==> src/rtl/clamp_fp64_mc.sv <==
// Multi-channel pipelined fp64 limiter with per-channel [lo, hi] windows and saturation counters.
// Optional macro CLAMP_NAN_FLUSH_EN: NaN inputs are replaced by the channel's lower bound.
module clamp_fp64_mc #(
  parameter int          N_CH    = 4,
  parameter int          CH_W    = 2,
  parameter int          CNT_W   = 16,
  parameter logic [63:0] LO_INIT = 64'h0000000000000000,
  parameter logic [63:0] HI_INIT = 64'h7FF0000000000000
) (
  input  logic             clk,
  input  logic             rst,
  input  logic             cfg_we,
  input  logic [CH_W-1:0]  cfg_ch,
  input  logic             cfg_sel,
  input  logic [63:0]      cfg_data,
  input  logic             in_valid,
  input  logic [CH_W-1:0]  in_ch,
  input  logic [63:0]      in_data,
  output logic             out_valid,
  output logic [CH_W-1:0]  out_ch,
  output logic [63:0]      out_data,
  output logic [1:0]       out_flag,
  input  logic [CH_W-1:0]  cnt_ch,
  input  logic             cnt_clr,
  output logic [CNT_W-1:0] cnt_lo,
  output logic [CNT_W-1:0] cnt_hi
);

  // Monotonic mapping of a double onto an unsigned integer so one compare orders reals.
  function automatic logic [63:0] orderKey(input logic [63:0] x);
    return x[63] ? ~x : {1'b1, x[62:0]};
  endfunction

  function automatic logic chInRange(input logic [CH_W-1:0] c);
    return 32'(c) < N_CH;
  endfunction

  logic [63:0]      lo_q [N_CH];
  logic [63:0]      hi_q [N_CH];
  logic [63:0]      loSel, hiSel;

  logic             s1_valid_q;
  logic [CH_W-1:0]  s1_ch_q;
  logic [63:0]      s1_data_q, s1_lo_q, s1_hi_q;
  logic             s1Lt, s1Gt, s1Nan;

  logic             s2_valid_q;
  logic [CH_W-1:0]  s2_ch_q;
  logic [63:0]      s2_data_q, s2_lo_q, s2_hi_q;
  logic             s2_lt_q, s2_gt_q, s2_nan_q;

  logic             out_valid_q;
  logic [CH_W-1:0]  out_ch_q;
  logic [63:0]      out_data_q, out_data_d;
  logic [1:0]       out_flag_q, out_flag_d;

  logic [CNT_W-1:0] cnt_lo_q [N_CH];
  logic [CNT_W-1:0] cnt_hi_q [N_CH];

  always_ff @(posedge clk or posedge rst) begin
    if (rst) begin
      for (int i = 0; i < N_CH; i++) begin
        lo_q[i] <= LO_INIT;
        hi_q[i] <= HI_INIT;
      end
    end else if (cfg_we && chInRange(cfg_ch)) begin
      for (int i = 0; i < N_CH; i++) begin
        if (32'(cfg_ch) == i) begin
          if (cfg_sel) hi_q[i] <= cfg_data;
          else         lo_q[i] <= cfg_data;
        end
      end
    end
  end

  always_comb begin
    loSel = LO_INIT;
    hiSel = HI_INIT;
    for (int i = 0; i < N_CH; i++) begin
      if (32'(in_ch) == i) begin
        loSel = lo_q[i];
        hiSel = hi_q[i];
      end
    end
  end

  always_comb begin
    s1Lt  = orderKey(s1_data_q) < orderKey(s1_lo_q);
    s1Gt  = orderKey(s1_data_q) > orderKey(s1_hi_q);
    s1Nan = (s1_data_q[62:52] == 11'h7FF) && (s1_data_q[51:0] != 52'd0);
  end

  // Bounds are captured alongside the sample, so a same-cycle cfg write only affects later samples.
  always_ff @(posedge clk or posedge rst) begin
    if (rst) begin
      s1_valid_q <= 1'b0;
      s1_ch_q    <= '0;
      s1_data_q  <= '0;
      s1_lo_q    <= '0;
      s1_hi_q    <= '0;
      s2_valid_q <= 1'b0;
      s2_ch_q    <= '0;
      s2_data_q  <= '0;
      s2_lo_q    <= '0;
      s2_hi_q    <= '0;
      s2_lt_q    <= 1'b0;
      s2_gt_q    <= 1'b0;
      s2_nan_q   <= 1'b0;
    end else begin
      s1_valid_q <= in_valid && chInRange(in_ch);
      s1_ch_q    <= in_ch;
      s1_data_q  <= in_data;
      s1_lo_q    <= loSel;
      s1_hi_q    <= hiSel;
      s2_valid_q <= s1_valid_q;
      s2_ch_q    <= s1_ch_q;
      s2_data_q  <= s1_data_q;
      s2_lo_q    <= s1_lo_q;
      s2_hi_q    <= s1_hi_q;
      s2_lt_q    <= s1Lt;
      s2_gt_q    <= s1Gt;
      s2_nan_q   <= s1Nan;
    end
  end

  always_comb begin
    out_data_d = s2_data_q;
    out_flag_d = 2'b00;
`ifdef CLAMP_NAN_FLUSH_EN
    if (s2_nan_q || s2_lt_q) begin
`else
    if (s2_nan_q) begin
      out_data_d = s2_data_q;
      out_flag_d = 2'b00;
    end else if (s2_lt_q) begin
`endif
      out_data_d = s2_lo_q;
      out_flag_d = 2'b01;
    end else if (s2_gt_q) begin
      out_data_d = s2_hi_q;
      out_flag_d = 2'b10;
    end
  end

  always_ff @(posedge clk or posedge rst) begin
    if (rst) begin
      out_valid_q <= 1'b0;
      out_ch_q    <= '0;
      out_data_q  <= '0;
      out_flag_q  <= 2'b00;
    end else begin
      out_valid_q <= s2_valid_q;
      if (s2_valid_q) begin
        out_ch_q   <= s2_ch_q;
        out_data_q <= out_data_d;
        out_flag_q <= out_flag_d;
      end
    end
  end

  // Counters advance on the same edge that presents the output; a clear overrides an increment.
  always_ff @(posedge clk or posedge rst) begin
    if (rst) begin
      for (int i = 0; i < N_CH; i++) begin
        cnt_lo_q[i] <= '0;
        cnt_hi_q[i] <= '0;
      end
    end else begin
      for (int i = 0; i < N_CH; i++) begin
        if (cnt_clr && 32'(cnt_ch) == i) begin
          cnt_lo_q[i] <= '0;
          cnt_hi_q[i] <= '0;
        end else if (s2_valid_q && 32'(s2_ch_q) == i) begin
          if (out_flag_d[0] && cnt_lo_q[i] != '1) cnt_lo_q[i] <= cnt_lo_q[i] + 1'b1;
          if (out_flag_d[1] && cnt_hi_q[i] != '1) cnt_hi_q[i] <= cnt_hi_q[i] + 1'b1;
        end
      end
    end
  end

  always_comb begin
    cnt_lo = '0;
    cnt_hi = '0;
    for (int i = 0; i < N_CH; i++) begin
      if (32'(cnt_ch) == i) begin
        cnt_lo = cnt_lo_q[i];
        cnt_hi = cnt_hi_q[i];
      end
    end
  end

  assign out_valid = out_valid_q;
  assign out_ch    = out_ch_q;
  assign out_data  = out_data_q;
  assign out_flag  = out_flag_q;

endmodule

==> config.mk <==
export PLATFORM = asap7
export DESIGN_NAME = clamp_fp64_mc
export DESIGN_NICKNAME = d
export VERILOG_FILES = /design/src/rtl/clamp_fp64_mc.sv
export SDC_FILE = /design/constraint.sdc
export NUM_CORES = 2
export LEC_CHECK = 0
export ABC_CLOCK_PERIOD_IN_PS = 10050
export BUFFER_PORTS_ARGS = -buffer_cell BUFx2_ASAP7_75t_R
export CAP_MARGIN = 0
export CELL_PAD_IN_SITES_DETAIL_PLACEMENT = 0
export CELL_PAD_IN_SITES_GLOBAL_PLACEMENT = 1
export CORE_AREA = 1 1 48.5 48.7
export CORNER = BC
export CTS_CLUSTER_DIAMETER = 30
export DETAILED_ROUTE_END_ITERATION = 10
export DIE_AREA = 0 0 49.5 49.7
export GPL_ROUTABILITY_DRIVEN = 0
export HOLD_SLACK_MARGIN = 5.0
export PLACE_DENSITY_LB_ADDON = 0.05
export SETUP_SLACK_MARGIN = 50.0
export SLEW_MARGIN = 20
export SYNTH_ARGS = -nofsm -noshare
export SYNTH_HDL_FRONTEND = slang
export SYNTH_SLANG_ARGS = --single-unit
==> constraint.sdc <==
# times in ps, capacitances in fF
create_clock -name clk -period 10050 [get_ports clk]
set_input_delay 1507.5 -clock clk [delete_from_list [all_inputs] [get_ports clk]]
set_output_delay 1507.5 -clock clk [all_outputs]
set_load 2 [all_outputs]
== Word level (Yosys, flattened, before mapping) ==
Index checks and enable logic that the tools add are counted.
Storage, ports and cells
  register bits after elaboration: 1102
  input port bits: 140
  output and inout port bits: 101
  word-level logic and storage cells: 167
Cells by class
  equality and inequality tests: 21
  reduce and logical (&&, ||, !) cells: 50
  bitwise logic cells: 4
  add/subtract/negate cells: 8
  magnitude comparators: 2
  mux-type cells: 49
Operators with widths (number)
  2-to-1 mux 64 bit: 14
  2-to-1 mux 16 bit: 32
  NOT 64 bit: 3
  adder 16 x 1 -> 16 bit, second input constant: 8
  inequality test 16 bit, second input constant: 8
  > comparator 64 bit: 1
  less-than comparator 64 bit: 1
  nonzero test 52 bit: 1
  AND reduction 3 bit: 8
  nonzero test 2 bit: 12
  logical AND 1 bit: 17
  equality test 2 bit, second input constant: 8
  AND reduction 2 bit: 8
  equality test 11 bit, second input constant: 1
  equality test 2 x 1 -> 1 bit, second input constant: 4
  zero test 2 bit: 4
  2-to-1 mux 2 bit: 3
  NOT 1 bit: 1

== Longest topological paths before layout ==
  word-level depth: 7
  depth in mapped cells: 12
  mapped depth without buffers: 9

== Worst setup path after synthesis ==
Ideal clock, no wire load.
  kind: input to output
  start point: input port cnt_ch[1]
  end point: output port cnt_hi[10]
  data arrival time: 1608.3 ps
  buffers on the path: 2
  slack: 6934.2 ps
  stages on the path: 5
  cells stage by stage: INVx1 > BUFx2 > BUFx2 > OAI21x1 > AO21x1
On the way
  cells in the longest elaborated chain, start to end: 5
  elaborated cells between the ends (all ways): 8
  classes of those cells: eq/ne: 3; mux: 4; reduce/logical: 1
RTL lines
  from (decl): line 23  | input logic [CH_W-1:0] cnt_ch,
  zero test 2 bit: line 185  | if (32'(cnt_ch) == i) begin
  2-to-1 mux 16 bit (3 in a row): line 185
  2-to-1 mux 16 bit (*): line 185
  to (decl): line 26  | output logic [CNT_W-1:0] cnt_hi
Every way passes the cells marked *; elsewhere a longest branch is shown, timed or not.

== Final worst setup path ==
  start point: input port cnt_ch[0]
  end point: output port cnt_hi[5]
The elaborated chain is that of the path after synthesis.

==> results summary <==
The flow ran to the end, and the final reports show no timing, DRC or antenna violations. Sorting the synthesized cells by area gives the leading types as DFFASRHQNx1 52%, NAND2x1 8.2%, OA21x2 7.9%. In the routed design, unresolved DRC markers number 0.

The total count of max-transition violations in the final report is 0. The switching share of total power came out at 0.3067. The worst path arrival time is 1782 ps.

After technology mapping, the gate count stands at 5300. The floorplan has 176 rows. The synthesis warning total came out at 1. The count of different cell masters after synthesis came out at 46. Entering global routing, the biggest net connects 116 pins.

The highest achievable clock rate came out at 0.3040 GHz. The number of buffers inserted to repair setup after CTS came out at 0. Summing every instance area after synthesis gives 807.0 um^2. The switching component of the power came out at 0.1520 mW. The final routed wirelength across all metal layers is 20600 um. The share of power burned in the clock network came out at 0.318. The number of placed instances with taps included came out at 6802. The width of the die is 49.50 um.

The category of the worst setup path launch point is an input port. The overall routing resource usage is 0.09737. The dominant register cell in the synthesized netlist is DFFASRHQNx1. The top cell type's share of synthesized area came out at 0.5176. The top-level I/O count is 241. The chip height is 49.70 um. The measured slew at the worst slew-check pin came out at 247.4 ps. After layout, the worst setup slack is 6761 ps.

In this run, synthesis produced a sequential element count of 1102. The clock slew seen by the registers of the worst setup and hold paths came out at 13 ps. The final-layout worst hold slack is 30.25 ps. The number of gates resized after cts came out at 0. The detailed-routing iteration count for the pre-antenna-repair pass is 4. The via count of the routed design came out at 52280. The final total power came out at 0.4954 mW. The power density relative to cell area is 548.5 nW/um^2. The CTS H-tree depth is 2. Measured against its own limit, the worst slew margin works out to 0.2270. The buffer levels on the longest clock path came out at 3. For this configuration, the core starts out at a cell density of 0.3578. Counting every sink on the clock net gives 1102.

The maximum vdd ir drop is 0.2623 mV. The later-pin clock latency in the skew report came out at 83 ps. The number of hold violations in the final report is 0. In this run the clock root is driven by a BUFx16f. The data required time at the worst endpoint is 8543 ps. The routed length per placed instance is 2.975 um. Of the total power, combinational logic draws 0.279. The global-route wire length before repair came out at 29390 um.

The number of hold buffers added after CTS came out at 0. The routed design could run at a clock period as short as 3289 ps. The placeable core area came out at 2256 um^2. The largest clock skew in the final design is 10.41 ps. The detail route stage leaves a number of antenna-violating nets equal to 0.

The number of buffer cells added on primary ports came out at 240. The clock buffer count from CTS came out at 61. The via count of the first global-routing pass is 44210. The layout overhead on the synthesized area came out at 11.91%. Dividing the detail-routed via count by the number of cells gives 7.553.

The mean post-synth cell area is 0.1523 um^2. The part of the total power dissipated in sequential elements came out at 0.404. For this design the static power due to leakage is 434.8 nW. The total half-perimeter wirelength after legalization and detailed placement is 13580 um. For this run, the number of standard cells in the final layout without fillers is 6922.

The post-layout instance area came out at 903.2 um^2. The total of max-cap violations is 0. The first-iteration detailed-routing DRC count came out at 1242. The maximum net fanout on the critical path is 36. The net count of the finished layout is 6570. The worst setup path is captured at a primary output.

The total inserted antenna cells came out at 0. The area of the die is 2460 um^2. The worst hold path belongs to the class flip-flop to flip-flop. The proportion of register bits with asynchronous set or reset after synthesis is 1.000. Setup repair after global routing left no endpoint under its margin. Of the synthesized area, sequential elements account for 0.5176. The aggregate negative setup slack is 0 ps. The critical path is of the input port to primary output type. The total of endpoints with negative setup slack in the final report is 0. The layout cell share with drive strength beyond 1 is 0.2646. The TritonCTS clock tree is done. The remaining global-route overflow came out at 0. The final standard cell utilization of the core came out at 0.4004. The internal power came out at 0.3430 mW.

The cell area reported after detailed placement is 866.8 um^2. The worst-case setup slack after placement is 6781 ps. Of all cell types, the one taking the most synthesized area is DFFASRHQNx1. The number of filler cells placed in the layout is 11110. The ratio of final minimum period to clock period is 0.3273.
==> cell usage after synthesis, types with 2 or more instances <==
cell	instances
OA22x2	9
BUFx3	12
NOR3x1	7
DFFASRHQNx1	1102
AO21x1	345
NAND3x1	14
OR2x2	76
OAI21x1	127
AO32x1	5
AOI211x1	3
XNOR2x2	168
OR4x1	27
AOI22x1	17
OR3x2	2
OA211x2	206
AO22x1	21
OAI22x1	21
AO222x2	5
OA33x2	3
BUFx6f	9
OA21x2	624
AND4x1	24
AO221x1	83
NOR2x1	172
BUFx2	299
OR5x1	23
OA222x2	5
XOR2x2	125
NAND2x1	756
AOI21x1	23
OR3x1	149
INVx1	659
AND2x2	72
AND3x1	86
AND5x1	10
==> final cells by class <==
type	count	area [um^2]	area share
timing repair buffer	288	24.65	0.02730
clock inverter	22	3.033	0.003358
sequential	1102	417.7	0.4625
tie	1102	48.20	0.05337
multi-input combinational	3215	336.3	0.3724
inverter	660	28.96	0.03206
tap	441	12.86	0.01424
clock buffer	92	31.41	0.03477
==> power by group through the flow <==
stage,combinational [mW],clock [mW],sequential [mW]
global placement,0.137,0,0.203
floorplan,0.119,0,0.214
finish,0.138,0.157,0.200
global route,0.145,0.165,0.201
detailed placement,0.137,0,0.203
CTS,0.138,0.160,0.200
==> placed cells by master (no fill, tap or decap), types with 24 or more instances in the layout <==
cell type    netlist  layout
OAI21x1          127     127
NOR2x1           172     172
BUFx24             0      56
NAND2x1          756     756
DFFASRHQNx1     1102    1102
XOR2x2           125     125
AO221x1           83      83
BUFx2            299     247
OR4x1             27      27
INVx1            659     655
OA21x2           624     624
OA211x2          206     206
AO21x1           345     345
BUFx6f             9      25
AND3x1            86      86
AND4x1            24      24
XNOR2x2          168     168
OR3x1            149     141
OR2x2             76      76
TIEHIx1            1    1102
AND2x2            72      72
==> flip-flops by register name, summed over array words and instances (netlist names) <==
signal	cells
lo_q	256
s1_data_q	64
s1_ch_q	2
s2_valid_q	1
s1_lo_q	64
out_ch	2
s2_data_q	64
s2_gt_q	1
cnt_hi_q	64
s2_hi_q	64
out_valid	1
cnt_lo_q	64
out_flag	2
s2_lo_q	64
s2_lt_q	1
hi_q	256
s2_ch_q	2
out_data	64
s2_nan_q	1
s1_valid_q	1
s1_hi_q	64
==> cell families (layout without fill, tap and decap cells) <==
logic type      after synthesis  count (layout)  share of synthesized area
xor+xnor                    294             294                    0.05844
fa+ha+maj                     1               1                  0.0001626
compound gates             1501            1501                     0.1998
buf+inv                     982            1062                    0.06601
simple gates               1419            1419                     0.1579
other cells                   1            1102                 0.00005420
flops                      1102            1102                     0.5176
==> worst max-delay path, cell delays in order <==
cell and delay (ps):
BUFx2 41, INVx1 88, OA211x2 69, AO21x1 18, BUFx2 16
==> per-layer routing <==
layer	global-route usage	vias up	wire [um]
M1	-	18580	-
M3	0.1685	2204	8726
M5	0.01617	2	462
M2	0.2818	31260	10100
M4	0.01830	234	1308
M6	0	0	0
M7	0	-	0
==> path summary, 6_finish.rpt <==
path / startpoint / end / slack (ps) / cells after the start
min in group asynchronous: rst / out_data[38]$_DFFE_PP0P_ / 1436 / 2
setup reg to reg: s1_lo_q[63]$_DFF_PP0_ / s2_lt_q$_DFF_PP0_ / 9599 / 10
hold / removal: s1_hi_q[13]$_DFF_PP0_ / s2_hi_q[13]$_DFF_PP0_ / 30 / 1
hold reg to reg: s1_hi_q[13]$_DFF_PP0_ / s2_hi_q[13]$_DFF_PP0_ / 30 / 1
setup / recovery: cnt_ch[0] / cnt_hi[5] / 6761 / 5
max in group asynchronous: rst / s2_hi_q[1]$_DFF_PP0_ / 8323 / 5
(Power assumes the default switching activity.)
